Note: the PDK is modified. The flow below ran on IHP SG13G2 with a modified .lib file, in which the cells' delays, pin capacitances and power were randomly rescaled. The results are therefore not those of the original IHP SG13G2. The other PDK files (.lef, .gds, wire RC) are unchanged.

File: config.mk
export PLATFORM = ihp-sg13g2
export DESIGN_NAME = image_buffer_reader
export DESIGN_NICKNAME = d
export VERILOG_FILES = /design/src/rtl/image_buffer_reader_pkg.sv /design/src/rtl/image_buffer_reader_fifo.sv /design/src/rtl/image_buffer_reader.sv
export SDC_FILE = /design/constraint.sdc
export NUM_CORES = 1
export LEC_CHECK = 0
export ABC_AREA = 1
export BUFFER_PORTS_ARGS = -buffer_cell sg13g2_buf_2
export CAP_MARGIN = 15
export CORE_ASPECT_RATIO = 2
export CORE_UTILIZATION = 50
export DETAILED_ROUTE_END_ITERATION = 10
export LIB_FILES = /design/modified/sg13g2_stdcell_typ_1p20V_25C.lib
export PLACE_DENSITY = 0.72
export SLEW_MARGIN = 10
export SYNTH_ARGS = -nofsm -noshare
export SYNTH_HDL_FRONTEND = slang
export SYNTH_SLANG_ARGS = --single-unit
File: constraint.sdc
create_clock -name clock_in -period 4.15 [get_ports clock_in]
set_clock_uncertainty 0.2 [all_clocks]
set_input_delay 0 -clock clock_in [delete_from_list [all_inputs] [get_ports clock_in]]
set_output_delay 0 -clock clock_in [all_outputs]
set_load 0.02 [all_outputs]
File: src/rtl/image_buffer_reader_pkg.sv
// Shared types and default sizing for the image buffer reader and its output FIFO.
package image_buffer_reader_pkg;

    typedef enum logic [1:0] {
        ST_IDLE   = 2'd0,
        ST_STREAM = 2'd1,
        ST_DRAIN  = 2'd2
    } state_t;

    localparam int DEFAULT_READ_LATENCY = 2;
    localparam int DEFAULT_FIFO_DEPTH   = 4;

endpackage

File: src/rtl/image_buffer_reader_fifo.sv
// Show-ahead byte FIFO: o_data is the head entry whenever o_valid is high; zero when empty.
module byte_fifo #(
    parameter int DEPTH = 4,
    parameter int WIDTH = 8
) (
    input  logic                       clock_in,
    input  logic                       reset_in,
    input  logic                       i_flush,
    input  logic                       i_push,
    input  logic [WIDTH-1:0]           i_data,
    input  logic                       i_pop,
    output logic [WIDTH-1:0]           o_data,
    output logic                       o_valid,
    output logic [$clog2(DEPTH):0]     o_count
);
    localparam int AW = $clog2(DEPTH);

    logic [WIDTH-1:0] r_mem [DEPTH];
    logic [AW-1:0]    r_wr_ptr;
    logic [AW-1:0]    r_rd_ptr;
    logic [AW:0]      r_count;
    logic             w_pop_ok;

    assign w_pop_ok = i_pop && (r_count != '0);

    always_ff @(posedge clock_in or posedge reset_in) begin
        if (reset_in) begin
            r_wr_ptr <= '0;
            r_rd_ptr <= '0;
            r_count  <= '0;
        end else if (i_flush) begin
            r_wr_ptr <= '0;
            r_rd_ptr <= '0;
            r_count  <= '0;
        end else begin
            if (i_push) begin
                r_wr_ptr <= r_wr_ptr + 1'b1;
            end
            if (w_pop_ok) begin
                r_rd_ptr <= r_rd_ptr + 1'b1;
            end
            r_count <= r_count + {{AW{1'b0}}, i_push} - {{AW{1'b0}}, w_pop_ok};
        end
    end

    // Storage needs no reset: the head is masked to zero while the FIFO is empty.
    always_ff @(posedge clock_in) begin
        if (i_push && !i_flush) begin
            r_mem[r_wr_ptr] <= i_data;
        end
    end

    assign o_valid = (r_count != '0);
    assign o_data  = o_valid ? r_mem[r_rd_ptr] : '0;
    assign o_count = r_count;

    a_no_overflow: assert property (@(posedge clock_in) disable iff (reset_in)
        !(i_push && !i_flush && !w_pop_ok && (r_count == (AW+1)'(DEPTH))))
        else $error("byte_fifo: push into full FIFO");

endmodule

File: src/rtl/image_buffer_reader.sv
// Streams a block of bytes out of a fixed-latency image buffer read port into a
// valid/ready byte stream, keeping at most FIFO_DEPTH bytes buffered or in flight.
module image_buffer_reader
    import image_buffer_reader_pkg::*;
#(
    parameter int READ_LATENCY = DEFAULT_READ_LATENCY,
    parameter int FIFO_DEPTH   = DEFAULT_FIFO_DEPTH
) (
    input  logic        clock_in,
    input  logic        reset_in,
    input  logic        start_in,
    input  logic [15:0] start_address_in,
    input  logic [16:0] byte_count_in,
    input  logic        abort_in,
    output logic [15:0] read_address_out,
    input  logic [7:0]  read_data_in,
    output logic [7:0]  data_out,
    output logic        data_valid_out,
    input  logic        data_ready_in,
    output logic        busy_out,
    output logic        done_out,
    output state_t      debug_state_out
);
    localparam int CW = $clog2(FIFO_DEPTH) + 1;

    state_t                  r_state;
    state_t                  w_state_next;
    logic [15:0]             r_addr_next;
    logic [15:0]             r_rd_addr;
    logic [16:0]             r_remaining;
    logic [READ_LATENCY-1:0] r_valid_sr;
    logic                    r_done;
    logic                    w_start;
    logic                    w_issue;
    logic                    w_done_next;
    logic                    w_pop;
    logic                    w_fifo_valid;
    logic [CW-1:0]           w_fifo_count;
    logic [7:0]              w_inflight;
    logic [7:0]              w_occupancy;

    // Stream handshake: a byte moves when data_valid_out and data_ready_in are both
    // high at a rising edge; data_out holds while valid is high and ready is low.
    assign w_start = (r_state == ST_IDLE) && start_in && !abort_in;
    assign w_pop   = w_fifo_valid && data_ready_in;

    always_comb begin
        w_inflight = '0;
        for (int i = 0; i < READ_LATENCY; i++) begin
            w_inflight = w_inflight + 8'(r_valid_sr[i]);
        end
        w_occupancy = w_inflight + 8'(w_fifo_count);
    end

    always_ff @(posedge clock_in or posedge reset_in) begin
        if (reset_in) begin
            r_state <= ST_IDLE;
        end else begin
            r_state <= w_state_next;
        end
    end

    // A pop in the same cycle is not credited, so a FIFO slot is always free on return.
    always_comb begin
        w_state_next = r_state;
        w_issue      = 1'b0;
        w_done_next  = 1'b0;
        case (r_state)
            ST_IDLE: begin
                if (w_start) begin
                    if (byte_count_in == '0) begin
                        w_done_next = 1'b1;
                    end else begin
                        w_state_next = ST_STREAM;
                    end
                end
            end
            ST_STREAM: begin
                if (w_occupancy < 8'(FIFO_DEPTH)) begin
                    w_issue = 1'b1;
                    if (r_remaining == 17'd1) begin
                        w_state_next = ST_DRAIN;
                    end
                end
            end
            ST_DRAIN: begin
                if ((w_inflight == '0) &&
                    ((w_fifo_count == '0) || ((w_fifo_count == CW'(1)) && w_pop))) begin
                    w_state_next = ST_IDLE;
                    w_done_next  = 1'b1;
                end
            end
            default: w_state_next = ST_IDLE;
        endcase
        if (abort_in) begin
            w_state_next = ST_IDLE;
            w_issue      = 1'b0;
            w_done_next  = 1'b0;
        end
    end

    always_ff @(posedge clock_in or posedge reset_in) begin
        if (reset_in) begin
            r_addr_next <= '0;
            r_rd_addr   <= '0;
            r_remaining <= '0;
            r_valid_sr  <= '0;
            r_done      <= 1'b0;
        end else begin
            r_done <= w_done_next;
            if (abort_in) begin
                r_valid_sr <= '0;
            end else begin
                r_valid_sr <= (r_valid_sr << 1) | READ_LATENCY'(w_issue);
            end
            if (w_start) begin
                r_addr_next <= start_address_in;
                r_remaining <= byte_count_in;
            end else if (w_issue) begin
                r_rd_addr   <= r_addr_next;
                r_addr_next <= r_addr_next + 16'd1;
                r_remaining <= r_remaining - 17'd1;
            end
        end
    end

    byte_fifo #(
        .DEPTH (FIFO_DEPTH),
        .WIDTH (8)
    ) u_fifo (
        .clock_in (clock_in),
        .reset_in (reset_in),
        .i_flush  (abort_in),
        .i_push   (r_valid_sr[READ_LATENCY-1]),
        .i_data   (read_data_in),
        .i_pop    (w_pop),
        .o_data   (data_out),
        .o_valid  (w_fifo_valid),
        .o_count  (w_fifo_count)
    );

    assign read_address_out = r_rd_addr;
    assign data_valid_out   = w_fifo_valid;
    assign busy_out         = (r_state != ST_IDLE);
    assign done_out         = r_done;
    assign debug_state_out  = r_state;

endmodule

File: ihp-sg13g2_excerpts/config.mk
# Excerpt of ihp-sg13g2/config.mk
# The design's config.mk overrides what is set with ?=.
export DONT_USE_CELLS += \
sg13g2_lgcp_1 \
sg13g2_sighold \
sg13g2_slgcp_1 \
sg13g2_dfrbp_2
export IO_PLACER_V ?= Metal2
export IO_PLACER_H ?= Metal3
export MIN_ROUTING_LAYER    ?= Metal2
export MAX_ROUTING_LAYER    ?= Metal5
File: ihp-sg13g2_excerpts/tech.lef
# Excerpt of ihp-sg13g2/lef/sg13g2_tech.lef
LAYER Metal2
  TYPE ROUTING ;
  DIRECTION VERTICAL ;
  PITCH 0.48 ;
  WIDTH 0.20 ;
END Metal2
LAYER Metal3
  TYPE ROUTING ;
  DIRECTION HORIZONTAL ;
  PITCH 0.42 ;
  WIDTH 0.20 ;
END Metal3
LAYER Metal4
  TYPE ROUTING ;
  DIRECTION VERTICAL ;
  PITCH 0.48 ;
  WIDTH 0.20 ;
END Metal4
LAYER Metal5
  TYPE ROUTING ;
  DIRECTION HORIZONTAL ;
  PITCH 0.42 ;
  WIDTH 0.20 ;
END Metal5
# Excerpt of ihp-sg13g2/lef/sg13g2_stdcell.lef
SITE CoreSite
  CLASS CORE ;
  SIZE 0.48 BY 3.78 ;
END CoreSite
File: ihp-sg13g2_excerpts/setRC.tcl
# Excerpt of ihp-sg13g2/setRC.tcl
# Resistance in kohm and capacitance in pF, per um of wire. Final timing uses extracted values instead.
set_layer_rc -layer Metal2 -resistance 2.53519E-03 -capacitance 1.69121E-04
set_layer_rc -layer Metal3 -resistance 1.54329E-03 -capacitance 1.82832E-04
set_layer_rc -layer Metal4 -resistance 6.31424E-04 -capacitance 1.66454E-04
set_layer_rc -layer Metal5 -resistance 6.84051E-04 -capacitance 8.57431E-05
set_wire_rc -signal -resistance 2.07259E-03 -capacitance 1.73072E-04
set_wire_rc -clock -resistance 2.48603E-03 -capacitance 1.44812E-04
File: ihp-sg13g2_excerpts/modified/cells.lib
/* modified .lib: these are not the original PDK's values */
/* An excerpt, not the whole library; the values are the modified ones that the flow read. Cells:
   for some kinds of gate, the type with the most total area after synthesis (run 1). Some cells of
   the worst setup path after layout (run 1) are included. Some of that path's arcs have their delay
   table, with only the index points near the path's slews and loads. Where several tables fit an
   arc's edges, the slowest sets its delay; tables that set no delay on this path are left out.
   Further tables are examples, with their first few index points only. Other cells, attributes and
   tables are omitted. */
/* /design/modified/sg13g2_stdcell_typ_1p20V_25C.lib (modified) */
library (sg13g2_stdcell_typ_1p20V_25C) {
  delay_model : table_lookup;
  capacitive_load_unit (1,pf);
  leakage_power_unit : "1pW";
  time_unit : "1ns";
  voltage_unit : "1V";
  nom_voltage : 1.2;
  power_lut_template (POWER_7x7ds1) {
    variable_1 : input_transition_time;
    variable_2 : total_output_net_capacitance;
  }
  lu_table_template (TIMING_DELAY_7x7ds1) {
    variable_1 : input_net_transition;
    variable_2 : total_output_net_capacitance;
  }
  power_lut_template (passive_POWER_7x1ds1) {
    variable_1 : input_transition_time;
  }
  cell (sg13g2_a21oi_1) {
    area : 9.072;
    cell_leakage_power : 77.8444;
    pin (Y) {
      direction : "output";
      function : "!((A1*A2)+B1)";
    }
    pin (A1) {
      direction : "input";
      capacitance : 0.00331531;
    }
    pin (A2) {
      direction : "input";
      capacitance : 0.00335444;
    }
    pin (B1) {
      direction : "input";
      capacitance : 0.00316612;
    }
  }
  cell (sg13g2_a221oi_1) {
    area : 14.5152;
    pin (Y) {
      direction : "output";
      function : "!((A1*A2)+(B1*B2)+C1)";
      timing () {
        related_pin : "B2";
        timing_sense : negative_unate;
        timing_type : combinational;
        when : "(A1 * !A2 * B1 * !C1)";
        cell_fall (TIMING_DELAY_7x7ds1) {
          index_1 ("0.0966, 0.174");
          index_2 ("0.001, 0.0234");
          values ( \
            "0.11361, 0.25861", \
            "0.142603, 0.304911" \
          );
        }
      }
    }
    pin (A1) {
      direction : "input";
      capacitance : 0.00326321;
    }
    pin (A2) {
      direction : "input";
      capacitance : 0.00330272;
    }
    pin (B1) {
      direction : "input";
      capacitance : 0.00321698;
    }
    pin (B2) {
      direction : "input";
      capacitance : 0.00332265;
    }
    pin (C1) {
      direction : "input";
      capacitance : 0.00314149;
    }
  }
  cell (sg13g2_buf_1) {
    area : 7.2576;
    cell_leakage_power : 61.7775;
    pin (X) {
      direction : "output";
      function : "A";
    }
    pin (A) {
      direction : "input";
      capacitance : 0.00334982;
    }
  }
  cell (sg13g2_dfrbpq_1) {
    area : 48.9888;
    cell_leakage_power : 403.308;
    pin (Q) {
      direction : "output";
      function : "IQ";
      timing () {
        related_pin : "CLK";
        timing_sense : non_unate;
        timing_type : rising_edge;
        cell_fall (TIMING_DELAY_7x7ds1) {
          index_1 ("0.0186, 0.0966");
          index_2 ("0.001, 0.0234, 0.039");
          values ( \
            "0.303941, 0.411962, 0.48015", \
            "0.378031, 0.4863, 0.554758" \
          );
        }
      }
    }
    pin (CLK) {
      direction : "input";
      capacitance : 0.00384986;
      internal_power () {
        rise_power (passive_POWER_7x1ds1) {
          index_1 ("0.0186, 0.0966");
          values ( \
            "0.0201052, 0.0194021" \
          );
        }
      }
    }
    pin (D) {
      direction : "input";
      capacitance : 0.00197327;
    }
    pin (RESET_B) {
      direction : "input";
      capacitance : 0.00707046;
    }
    ff (IQ,IQN) {
      clear : "RESET_B'";
      clocked_on : "CLK";
      next_state : "D";
    }
  }
  cell (sg13g2_dlygate4sd3_1) {
    area : 16.3296;
    pin (X) {
      direction : "output";
      function : "A";
      timing () {
        related_pin : "A";
        timing_sense : positive_unate;
        timing_type : combinational;
        cell_fall (TIMING_DELAY_7x7ds1) {
          index_1 ("0.0966, 0.174");
          index_2 ("0.001, 0.0234");
          values ( \
            "0.647341, 0.773079", \
            "0.705531, 0.83137" \
          );
        }
      }
    }
    pin (A) {
      direction : "input";
      capacitance : 0.00222259;
    }
  }
  cell (sg13g2_inv_1) {
    area : 5.4432;
    cell_leakage_power : 31.5016;
    pin (Y) {
      direction : "output";
      function : "!(A)";
      timing () {
        related_pin : "A";
        timing_sense : negative_unate;
        timing_type : combinational;
        cell_fall (TIMING_DELAY_7x7ds1) {
          index_1 ("0.174, 0.3294");
          index_2 ("0.001, 0.0234, 0.039");
          values ( \
            "0.0821631, 0.247589, 0.31976", \
            "0.104268, 0.330629, 0.423732" \
          );
        }
      }
    }
    pin (A) {
      direction : "input";
      capacitance : 0.0042725;
    }
  }
  cell (sg13g2_mux2_1) {
    area : 18.144;
    cell_leakage_power : 110.853;
    pin (X) {
      direction : "output";
      function : "(!S*A0)+(S*A1)";
      timing () {
        related_pin : "A0";
        timing_sense : positive_unate;
        timing_type : combinational;
        cell_rise (TIMING_DELAY_7x7ds1) {
          index_1 ("0.0186, 0.0966, 0.174");
          index_2 ("0.001, 0.0234");
          values ( \
            "0.100314, 0.189982", \
            "0.145406, 0.235497", \
            "0.176091, 0.267316" \
          );
        }
      }
    }
    pin (A0) {
      direction : "input";
      capacitance : 0.00291958;
    }
    pin (A1) {
      direction : "input";
      capacitance : 0.00302884;
    }
    pin (S) {
      direction : "input";
      capacitance : 0.00530283;
    }
  }
  cell (sg13g2_nand2_1) {
    area : 7.2576;
    cell_leakage_power : 47.9349;
    pin (Y) {
      direction : "output";
      function : "!(A*B)";
      timing () {
        related_pin : "A";
        timing_sense : negative_unate;
        timing_type : combinational;
        cell_fall (TIMING_DELAY_7x7ds1) {
          index_1 ("0.0966, 0.174, 0.3294");
          index_2 ("0.001, 0.0234, 0.039");
          values ( \
            "0.0719864, 0.225215, 0.313041", \
            "0.0894509, 0.273629, 0.367458", \
            "0.113334, 0.349731, 0.459805" \
          );
        }
      }
      internal_power () {
        related_pin : "B";
        rise_power (POWER_7x7ds1) {
          index_1 ("0.0186, 0.0966, 0.174");
          index_2 ("0.001, 0.0234, 0.039");
          values ( \
            "0.00268541, 0.00288852, 0.00285454", \
            "0.0024754, 0.00270112, 0.00270827", \
            "0.00263556, 0.00261622, 0.00266731" \
          );
        }
      }
    }
    pin (A) {
      direction : "input";
      capacitance : 0.00383829;
    }
    pin (B) {
      direction : "input";
      capacitance : 0.0039609;
    }
  }
  cell (sg13g2_nor2_1) {
    area : 7.2576;
    cell_leakage_power : 33.1694;
    pin (Y) {
      direction : "output";
      function : "!(A+B)";
      timing () {
        related_pin : "B";
        timing_sense : negative_unate;
        timing_type : combinational;
        cell_rise (TIMING_DELAY_7x7ds1) {
          index_1 ("0.0186, 0.0966, 0.174, 0.3294");
          index_2 ("0.001, 0.0234, 0.039");
          values ( \
            "0.059191, 0.280366, 0.430822", \
            "0.0973916, 0.339324, 0.489946", \
            "0.118026, 0.39487, 0.547641", \
            "0.146186, 0.492426, 0.660993" \
          );
        }
      }
    }
    pin (A) {
      direction : "input";
      capacitance : 0.00374004;
    }
    pin (B) {
      direction : "input";
      capacitance : 0.00359044;
    }
  }
  cell (sg13g2_nor2_2) {
    area : 10.8864;
    pin (Y) {
      direction : "output";
      function : "!(A+B)";
      timing () {
        related_pin : "B";
        timing_sense : negative_unate;
        timing_type : combinational;
        cell_rise (TIMING_DELAY_7x7ds1) {
          index_1 ("0.174, 0.3294");
          index_2 ("0.001, 0.0234, 0.039");
          values ( \
            "0.103784, 0.269894, 0.35475", \
            "0.128243, 0.342345, 0.445367" \
          );
        }
      }
    }
    pin (A) {
      direction : "input";
      capacitance : 0.00713808;
    }
    pin (B) {
      direction : "input";
      capacitance : 0.00689331;
    }
  }
  cell (sg13g2_o21ai_1) {
    area : 9.072;
    cell_leakage_power : 68.3856;
    pin (Y) {
      direction : "output";
      function : "!((A1+A2)*B1)";
      timing () {
        related_pin : "A1";
        timing_sense : negative_unate;
        timing_type : combinational;
        cell_rise (TIMING_DELAY_7x7ds1) {
          index_1 ("0.0186, 0.0966, 0.174");
          index_2 ("0.001, 0.0234, 0.039");
          values ( \
            "0.116973, 0.391347, 0.579222", \
            "0.16686, 0.448056, 0.636426", \
            "0.199297, 0.496589, 0.685648" \
          );
        }
      }
      internal_power () {
        related_pin : "B1";
        rise_power (POWER_7x7ds1) {
          index_1 ("0.0186, 0.0966");
          index_2 ("0.001, 0.0234");
          values ( \
            "0.0017434, 0.00227209", \
            "0.00158552, 0.00202911" \
          );
        }
      }
    }
    pin (A1) {
      direction : "input";
      capacitance : 0.00488875;
    }
    pin (A2) {
      direction : "input";
      capacitance : 0.00484387;
    }
    pin (B1) {
      direction : "input";
      capacitance : 0.00465396;
    }
  }
  cell (sg13g2_or2_1) {
    area : 9.072;
    cell_leakage_power : 58.5964;
    pin (X) {
      direction : "output";
      function : "(A+B)";
      timing () {
        related_pin : "A";
        timing_sense : positive_unate;
        timing_type : combinational;
        cell_rise (TIMING_DELAY_7x7ds1) {
          index_1 ("0.0186, 0.0966, 0.174");
          index_2 ("0.001, 0.0234");
          values ( \
            "0.082859, 0.179841", \
            "0.13749, 0.235241", \
            "0.172721, 0.27175" \
          );
        }
      }
    }
    pin (A) {
      direction : "input";
      capacitance : 0.00316;
    }
    pin (B) {
      direction : "input";
      capacitance : 0.00294031;
    }
  }
  cell (sg13g2_tiehi) {
    area : 7.2576;
    cell_leakage_power : 32.517;
    pin (L_HI) {
      direction : "output";
      function : "1";
    }
  }
  cell (sg13g2_xnor2_1) {
    area : 14.5152;
    cell_leakage_power : 93.4882;
    pin (Y) {
      direction : "output";
      function : "!(A^B)";
      timing () {
        related_pin : "A";
        timing_sense : non_unate;
        timing_type : combinational;
        cell_rise (TIMING_DELAY_7x7ds1) {
          index_1 ("0.0186, 0.0966");
          index_2 ("0.001, 0.0234");
          values ( \
            "0.0630995, 0.216241", \
            "0.0950478, 0.253556" \
          );
        }
      }
    }
    pin (A) {
      direction : "input";
      capacitance : 0.00826403;
    }
    pin (B) {
      direction : "input";
      capacitance : 0.00747982;
    }
  }
}
# results with the modified .lib
# Word-level counts from Yosys, hierarchy flattened
# Memories as Yosys holds them, arrays and structs flattened.
# Cells that the tools add are included.
totals:
  rom_bits: 0
  ramBits: 32
  latch_bits: 0
  register_bits: 61
  mem_count: 1
  out_inout_bits: 29
  inputBits: 46
  elab_cells: 78
classes:
  eq_ne: 9
  order_cmp: 1
  reduce_logical: 20
  muxes: 28
  add_sub_neg: 8
  div_mod_pow: 0
  multipliers: 0
  n_bitwise: 2
  shifts: 0
mem_list:
  columns: ["memory", "depth", "word_bits", "read_ports", "rd_ports_with_merged_regs", "wr", "line_no", "rtl"]
  rows:
  - ["u_fifo.r_mem", 4, 8, 1, 0, 1, "image_buffer_reader_fifo.sv:18", "logic [WIDTH-1:0] r_mem [DEPTH];"]
ops:
  columns: ["operator", "count"]
  rows:
  - ["two-way mux 17 bit", 2]
  - ["two-way mux 16 bit", 2]
  - ["two-way mux 2 bit", 11]
  - ["== test 17 x 1 -> 1 bit (second input constant)", 1]
  - ["zero test 17 bit", 1]
  - ["subtractor 17 x 1 -> 17 bit (second input constant)", 1]
  - ["adder 16 x 1 -> 16 bit (second input constant)", 1]
  - ["inequality test 3 bit (second input constant)", 5]
  - ["two-way mux 1 bit", 9]
  - ["zero test 8 bit", 1]
  - ["two-way mux 8 bit", 1]
  - ["nonzero test 2 bit", 4]
  - ["logical AND 1 bit", 7]
  - ["case mux 2 bit (3 select lines)", 1]
  - ["AND reduction 5 bit", 1]
  - ["adder 2 x 1 -> 2 bit (second input constant)", 2]
  - ["adder 2 x 3 -> 4 bit", 1]
  - ["less-than comparator 4 x 3 -> 1 bit (second input constant)", 1]
  - ["adder 3 x 1 -> 3 bit", 1]
  - ["== test 3 x 1 -> 1 bit (second input constant)", 1]
  - ["zero test 3 bit", 1]
  - ["two-way mux 3 bit", 1]
  - ["nonzero test 3 bit", 1]
  - ["subtractor 3 x 1 -> 3 bit", 1]
  - ["other kinds (10)", 10]

# Logic depth before layout (Yosys ltp)
# Gate-level depths: netlist (run 1).
logic_depth:
  word_depth: 8
  depth_mapped: 12
  depth_no_buf: 12

# Cells and area by module
# Synthesis (run 1) repeated with hierarchy kept, for this count alone.
hier_totals:
  hier_cells: 590
  area_unflattened_um2: 8814.2
modules_own_cells:
  columns: ["mod", "n_inst", "cells_per_inst", "seq_area_each_um2", "area_each_um2"]
  rows:
  - ["image_buffer_reader", 1, 363, 2645.4, 5250.7]
  - ["byte_fifo", 1, 227, 1910.6, 3563.5]

# Least setup slack after synthesis (run 1)
# No wires, ideal clock.
synth_timing:
  path_type: "flip-flop to flip-flop"
  start: "reg r_addr_next[1]"
  end: "reg r_addr_next[14]"
  path_stages_with_launch: 10
  synth_period_minus_slack_ns: 3.073
  required_ns: 3.702
  setup_slack_ns: 1.077
  arrival_time_ns: 2.626
  n_path_buf: 0
  path_cell_list: "dfrbpq_1 -> nand3_1 -> nor2b_2 -> nand4_1 -> nor3_2 -> nand4_1 -> nor2_2 -> a21oi_1 -> nand3b_1 -> nand2_1"
synth_via:
  elab_chain_cells: 3
synth_lines:
  columns: ["item", "line_no", "rtl"]
  rows:
  - ["from (decl)", "image_buffer_reader.sv:28", "logic [15:0] r_addr_next;"]
  - ["from (signal assigned)", "image_buffer_reader.sv:117", "r_addr_next <= start_address_in;"]
  - ["from (signal assigned)", "image_buffer_reader.sv:121", "r_addr_next <= r_addr_next + 16'd1;"]
  - ["adder 16 x 1 -> 16 bit", "image_buffer_reader.sv:121", null]
  - ["two-way mux 16 bit", "image_buffer_reader.sv:119", "end else if (w_issue) begin"]
  - ["two-way mux 16 bit", "image_buffer_reader.sv:116", "if (w_start) begin"]
# No other way between the ends. The select of a mux whose other input is x is not followed.
# A chain may end at the register's enable or synchronous reset.

# Worst setup path after layout (run 1)
layout_timing:
  start: "reg r_remaining[0]"
  end: "reg r_remaining[13]"
layout_via:
  elab_chain_cells: 3
layout_lines:
  columns: ["item", "line_no", "rtl"]
  rows:
  - ["from (decl)", "image_buffer_reader.sv:30", "logic [16:0] r_remaining;"]
  - ["from (signal assigned)", "image_buffer_reader.sv:118", "r_remaining <= byte_count_in;"]
  - ["from (signal assigned)", "image_buffer_reader.sv:122", "r_remaining <= r_remaining - 17'd1;"]
  - ["subtractor 17 x 1 -> 17 bit", "image_buffer_reader.sv:122", null]
  - ["two-way mux 17 bit", "image_buffer_reader.sv:119", null]
  - ["two-way mux 17 bit", "image_buffer_reader.sv:116", null]
# No other way between the ends. The select of a mux whose other input is x is not followed.

# Use of the excerpt's cells after synthesis (run 1)
synth_cell_usage:
  columns: ["lib_cell", "count", "total_area_um2"]
  rows:
  - ["dfrbpq_1", 93, 4556.0]
  - ["nand2_1", 79, 573.4]
  - ["o21ai_1", 62, 562.5]
  - ["inv_1", 58, 315.7]
  - ["a21oi_1", 34, 308.4]
  - ["nor2_1", 41, 297.6]
  - ["xnor2_1", 13, 188.7]
  - ["buf_1", 23, 166.9]
  - ["mux2_1", 9, 163.3]
  - ["nor2_2", 3, 32.7]
  - ["a221oi_1", 2, 29.0]
  - ["or2_1", 1, 9.1]
  - ["tiehi", 1, 7.3]
  - ["types not in the excerpt (16)", 123, 1269.4]
  - ["all cells", 542, 8479.8]

# Slew, load and delay along the final worst setup path (run 1)
# With extracted wires. A load is pins plus wire; the timer also models wire resistance, so a delay can differ from the table's value at that load.
layout_path_start:
  path_type: "flip-flop to flip-flop"
  launch_clock_arrival_ns: 0.6174
layout_arcs:
  columns: ["lib_cell", "pins", "edges", "input_wire_delay_ns", "in_slew_ns", "output_load_pF", "arc_delay_ns", "t_out_ns"]
  rows:
  - ["dfrbpq_1", "CLK to Q", "rise to fall", 0.0000, 0.0627, 0.0296, 0.4807, 1.0980]
  - ["nor2_2", "B to Y", "fall to rise", 0.0004, 0.1893, 0.0237, 0.2784, 1.3769]
  - ["nand2_1", "A to Y", "rise to fall", 0.0002, 0.2282, 0.0179, 0.2503, 1.6274]
  - ["nor2_2", "B to Y", "fall to rise", 0.0001, 0.2064, 0.0206, 0.2627, 1.8902]
  - ["inv_1", "A to Y", "rise to fall", 0.0004, 0.2234, 0.0049, 0.1212, 2.0119]
  - ["nor2_1", "B to Y", "fall to rise", 0.0000, 0.0868, 0.0153, 0.2453, 2.2572]
  - ["inv_1", "A to Y", "rise to fall", 0.0002, 0.2474, 0.0126, 0.1932, 2.4506]
  - ["nor2_1", "B to Y", "fall to rise", 0.0001, 0.1409, 0.0156, 0.2799, 2.7305]
  - ["nand2_1", "A to Y", "rise to fall", 0.0001, 0.2649, 0.0183, 0.2687, 2.9993]
  - ["nor2_1", "B to Y", "fall to rise", 0.0001, 0.2213, 0.0046, 0.1745, 3.1740]
  - ["a221oi_1", "B2 to Y", "rise to fall", 0.0000, 0.1498, 0.0044, 0.1574, 3.3314]
  - ["dlygate4sd3_1", "A to X", "fall to fall", 0.0000, 0.1462, 0.0052, 0.7082, 4.0397]
layout_path_end:
  arrival_time_ns: 4.0398
  required_ns: 4.3418
  setup_slack_ns: 0.3020

# results with the modified .lib
==> qor.yml, run 1 <==
status: "complete, but fails checks"
violations: "max-fanout violations"
core_area_um2: 16600
finalPower_mw: 5.19
vias: 4318
required_ps: 4340
start_kind: "flop"
clk_pin_slew_ps: 60
r2r_start: "r_remaining[0]"
reg2regPathDepth: 11
placementRows: 48
synth-simple-area-share: 0.212
synth.area.mux_share: 0.0216
fillers: 804
whs_endpoint: "r_addr_next[0]"
vdd_drop_max_mv: 4.33
fp.dieW_um: 127
cts_tree: "built"
cts_sinks: 93
tap_cells: 0
nNetsFinal: 781
firstDrtPassIters: 4
yosysUniqueCellTypes: 29
netlist_area_um2: 8480
drv_slew: 0
dp_hpwl_mm: 13.1
min_period_ps: 3850
area_growth_pct: 30.7
gr-total-overflow: 0
cellPowerDensity_nw_per_um2: 468
die_h_um: 219
setup_violations: 0
grt_max_degree: 17
routed_via_density: 5.87
route.detailed.drc: 0
fin_tns_setup_ps: 0
cts_root_buf: "buf_8"
clock.fmax_ghz: 0.260
synth_comb_area_leader: "simple AND/OR/NAND/NOR gates"
hold_viol: 0
synth-compound-area-share: 0.135
min_from: "start_address_in[0]"
synth_xor_area_frac: 0.0291
grt_usage: 0.0897
antenna_found_initial: 0
drv_fanout: 1
initial_core_util: 0.510
drt-initial-drc-count: 287
ios: 75
ys_warn_count: 1
hold_class: "in2reg"
die-area_um2: 27900
holdPathStages: 4
synth-seq-cells: 93
grt_pass1_wl_mm: 28.1
period_share: 0.927
p_leak_nw: 250
io_buffers: 74
syn_inst: 542
wirelength_mm: 17.4
path_class: "reg2reg"
crit_arrival_ps: 4040
synth.avg_cell_area_um2: 15.6
final_cell_area_um2: 11100
cts_max_level: 4
clockBufferDepth: 2
layout-drive-gt1-share: 0.148
r2r_slack_ps: 300
yosysSeqAreaShare: 0.537
placed_area_um2: 9490
wire_per_inst_um: 23.6
ant_nets: 0
cts_made_buffers: 17
relSlewSlack: 0.741
max-cap-violations: 0
rsz0062_at_grt: "false"
gp_congestion: 0.554
reg2reg_to: "r_remaining[13]"
first_global_vias: 4393
insertion_delay_ps: 630
num_antenna_cells: 0
worstSetupEndpointType: "flop"
cp_max_fo: 5
max_slew.worst_pin.slew_ps: 649
post-cts-setup-buffer-count: 0
cells by family after synthesis:
| logic type | Yosys count |
|---|---|
| AND/OR/NAND/NOR | 216 |
| multiplexers | 10 |
| XOR/XNOR | 17 |
| other | 1 |
| AO/OA/AOI/OAI | 120 |
| flip-flops | 93 |
| buffers and inverters | 85 |
layout by cell type, fill, tap and decap left out, drive strengths merged:
cell type    Yosys  layout
xor2             4       4
nand3           36      36
nor2            44      44
nand3b           5       5
nand2           79      79
nand2b          23      23
nor2b            7       7
buf             26     140
nand4            6       6
inv             59      59
nor3            12      12
o21ai           62      62
nor4             3       3
a21o             3       3
xnor2           13      13
a22oi           19      19
dfrbpq          93      93
a221oi           2       2
dlygate4sd3      0      49
a21oi           34      34
tiehi            1      32
or2              1       1
mux2            10      10
flip-flops by register name (all words and copies together), names as in the netlist:
name and flops:
r_remaining 17, u_fifo.r_mem 32, done_out 1, debug_state_out 2, r_addr_next 16, read_address_out 16
u_fifo.r_wr_ptr 2, u_fifo.r_rd_ptr 2, u_fifo.o_count 3, r_valid_sr 2
stage by stage:
step	worst slack, ps	util	hold WS, ps	std cells
4_1_cts	283	0.666	94.6	736
6_report	302	0.667	142	736
3_3_place_gp	746	0.571	139	667
3_5_place_dp	600	0.571	156	667
2_1_floorplan	782	-	8.71	573
5_1_grt	28.7	0.667	127	736
worst max-delay path by stage:
stage / to / cells past startpoint / start
final: r_remaining[13] / 11 / r_remaining[0]
after global routing: r_remaining[13] / 11 / r_remaining[0]
after CTS: r_remaining[13] / 10 / debug_state_out[1]
after detailed placement: r_addr_next[14] / 9 / r_addr_next[1]
after global placement: r_addr_next[14] / 9 / r_addr_next[1]
after floorplan: debug_state_out[0] / 1 / reset_in
timing repair:
action | 4_1_cts | 5_1_grt
hold buffers | 49 | 0
resized for setup | 0 | 5
setup endpoints to repair | 0 | 3
hold endpoints to repair | 77 | 0
cells in the mapped netlist:
cell      count  share of area
a21o_1        3         0.0045
a21oi_1      34          0.036
a221oi_1      2         0.0034
a22oi_1      19          0.024
buf_1        23          0.020
buf_4         2         0.0034
buf_8         1         0.0028
dfrbpq_1     93           0.54
inv_1        58          0.037
inv_4         1         0.0013
mux2_1        9          0.019
mux2_2        1         0.0024
nand2_1      79          0.068
nand2b_1     23          0.025
nand3_1      36          0.039
nand3b_1      5         0.0075
nand4_1       6         0.0077
nor2_1       41          0.035
nor2_2        3         0.0039
nor2b_1       5         0.0053
nor2b_2       2         0.0030
nor3_1       11          0.012
nor3_2        1         0.0019
nor4_1        3         0.0039
o21ai_1      62          0.066
or2_1         1         0.0011
tiehi         1        0.00086
xnor2_1      13          0.022
xor2_1        4         0.0068
report_power, final:
| group | internal (mW) | switching (mW) | total, mW |
|---|---|---|---|
| Clock | 0.648 | 0.354 | 1.00 |
| Sequential | 2.93 | 0.180 | 3.11 |
| Combinational | 0.501 | 0.583 | 1.08 |
| Total | 4.07 | 1.12 | 5.19 |
worst max-delay path: stages (launching register included):
cell	delay (ps)
dfrbpq_1	480
nor2_2	280
nand2_1	250
nor2_2	260
inv_1	120
nor2_1	250
inv_1	190
nor2_1	280
nand2_1	270
nor2_1	170
a221oi_1	160
dlygate4sd3_1	710
layer usage:
layer	vias up	GRT usage	wire, µm
Metal3	124	0.121	6490
Metal4	2	0.00216	880
Metal2	1957	0.249	9990
Metal1	2235	-	-
Metal5	-	0	5
cell type report:
type	count	area (µm²)	share of cell area
clock buffers	20	777	0.0700
inverters	59	327	0.0295
multi-input cells	363	3390	0.305
flip-flops and latches	93	4560	0.411
tie cells	32	232	0.0209
repair buffers	169	1810	0.163
Note: power is estimated with default switching activity, not from simulation.
==> run 2: changes to the inputs <==
==> constraint.sdc (replaced) <==
create_clock -name clock_in -period 4.15 [get_ports clock_in]
set_clock_uncertainty 0.2 [all_clocks]
set_input_delay 1.0375 -clock clock_in [delete_from_list [all_inputs] [get_ports clock_in]]
set_output_delay 1.0375 -clock clock_in [all_outputs]
set_load 0.02 [all_outputs]
# results with the modified .lib
==> run 2 against run 1 <==
The run still ends with max-fanout violations unresolved. Via count decreased by 2.7%. Register-to-register slack better by 150 ps. Count of clock-buffer cells in the layout is the same. Critical path depth down 5. First-iteration DRC count grew 7.3%. Setup slack better by 58 ps. Fmax is 1.5% higher.
==> qor.yml, run 2 (same netlist as run 1, synthesis figures left out) <==
wirelength_mm: 17.1  # -1.3%
die-area_um2: 27900  # unchanged
fin_tns_setup_ps: 0  # unchanged
reg2reg_to: "r_addr_next[14]"
period_share: 0.913  # -0.0141
wire_per_inst_um: 24.9  # +5.4%
setup_violations: 0  # unchanged
largest_register_ffs: 32  # unchanged
reg2regPathDepth: 9  # -2
status: "complete, but fails checks"
final_common_cell: "dfrbpq_1"
tap_cells: 0  # unchanged
hold_viol: 0  # unchanged
pwr-share-comb: 0.201  # -0.008
core_area_um2: 16600  # unchanged
grt_usage: 0.0895  # -0.000257
placementRows: 48  # unchanged
max_slew.worst_pin.slew_ps: 585  # -64.1 ps
ctsResizeCount: 0  # unchanged
worstSetupEndpointType: "output pin"
start_kind: "flop"
r2r_start: "r_addr_next[0]"
relSlewSlack: 0.767  # +0.0256
regArea_um2: 4560  # unchanged
num_antenna_cells: 0  # unchanged
path_class: "reg2out"
hold_class: "reg2reg"
post-cts-setup-buffer-count: 0  # unchanged
clock.fmax_ghz: 0.264  # +1.5%
required_ps: 2910  # -1430 ps
cp_max_fo: 8  # +3
initial_core_util: 0.510  # unchanged
insertion_delay_ps: 630  # about the same
clockBufferDepth: 2  # unchanged
finalNonFillerCells: 689  # -6.4%
dp_hpwl_mm: 13.6  # +3.3%
regMostFlops: "u_fifo.r_mem"
nNetsFinal: 734  # -6.0%
max-cap-violations: 0  # unchanged
violations: "max-fanout violations"
min_from: "read_address_out[3]"
ios: 75  # unchanged
cts_sinks: 93  # unchanged
holdPathStages: 1  # -3
grt_pass1_wl_mm: 27.4  # -2.5%
fp.dieW_um: 127  # unchanged
grt_max_degree: 17  # unchanged
firstDrtPassIters: 4  # unchanged
drv_fanout: 1  # unchanged
fillers: 888  # +10%
cts_root_buf: "buf_8"
drt-initial-drc-count: 308  # +7.3%
pwr-share-seq: 0.604  # +0.006
io_buffers: 74  # unchanged
drv_slew: 0  # unchanged
cellPowerDensity_nw_per_um2: 500  # +6.8%
holdBufCountCts: 0  # -100%
crit_arrival_ps: 2550  # -1490 ps
routed_via_density: 6.10  # +4.0%
die_h_um: 219  # unchanged
clk_pin_slew_ps: 60  # about the same
switching_share: 0.216  # +0.00119
route.detailed.drc: 0  # unchanged
r2r_slack_ps: 450  # +150 ps
intPower_mw: 4.03  # -1.0%
p_leak_nw: 264  # +5.4%
vias: 4202  # -2.7%
ant_nets: 0  # unchanged
cts_tree: "built"
whs_endpoint: "read_address_out[3]"
rsz0062_at_grt: "false"
gr-total-overflow: 0  # unchanged
gp_congestion: 0.560  # +1.2%
area_growth_pct: 21.3
power.net_switching_mw: 1.11  # -0.31%
clkPwrFrac: 0.195  # +0.002
cts_made_buffers: 17  # unchanged
top_regs: "u_fifo.r_mem x32, r_remaining x17"
layout-drive-gt1-share: 0.152  # +0.00430
cts_max_level: 4  # unchanged
first_global_vias: 4193  # -4.6%
multi_input_area_um2: 3370  # -0.43%
layout_common_cells: "dfrbpq_1, nand2_1, buf_2"
min_period_ps: 3790  # -58.4 ps
vdd_drop_max_mv: 4.88  # +13%
place_inst: 669  # +0.30%
antenna_found_initial: 0  # unchanged
==> run 2: cell types whose count changed in the layout (fill, tap and decap cells not counted), sizes merged <==
cell         delta
dlygate4sd3    -49
buf             +2
==> run 2: power groups by stage <==
stage                     clock network (mW)  logic [mW]  registers (mW)
after floorplan                            0       0.718            3.15
after global placement                     0        1.00            3.14
after detailed placement                   0        1.03            3.15
after CTS                               1.02        1.04            3.11
after global routing                    1.05        1.13            3.13
final                                   1.00        1.04            3.11
==> run 2: worst max-delay path: stages (launching register included) <==
cell      delay [ps]
dfrbpq_1         490
nor2_1           240
inv_1            180
nor2_2           220
buf_1            400
a21oi_1          170
buf_2            230
==> run 2: routing by layer <==
metal	up-vias	track usage	wire, µm
Metal3	155	0.116	6460
Metal2	1909	0.253	9840
Metal4	0	0.00415	833
Metal5	-	0	0
Metal1	2138	-	-
==> run 2: worst max path at each step <==
stage,start,endpoint,slack [ps],cells after the start
6_report,u_fifo.o_count[1],data_out[5],360,6
5_1_grt,r_addr_next[0],r_addr_next[15],90,9
4_1_cts,u_fifo.o_count[1],data_out[5],320,6
3_5_place_dp,abort_in,r_addr_next[13],460,9
3_3_place_gp,r_addr_next[1],r_addr_next[14],620,9
2_1_floorplan,abort_in,r_addr_next[13],810,9
==> run 2: area by class of cell <==
class	instances	area share
clock buffers	20	0.0755
tie cells	32	0.0226
multi-input cells	363	0.328
inverters	59	0.0319
repair buffers	122	0.0995
flip-flops and latches	93	0.443
==> run 2: through the flow <==
step	util	hold slack [ps]	power, mW	setup slack, ps	instance area (µm²)
finish	0.618	407	5.15	360	10300
global placement	0.572	370	4.14	618	9510
detailed placement	0.572	375	4.18	457	9510
floorplan	-	348	3.87	809	8710
CTS	0.618	415	5.16	323	10300
global route	0.618	423	5.31	91.1	10300
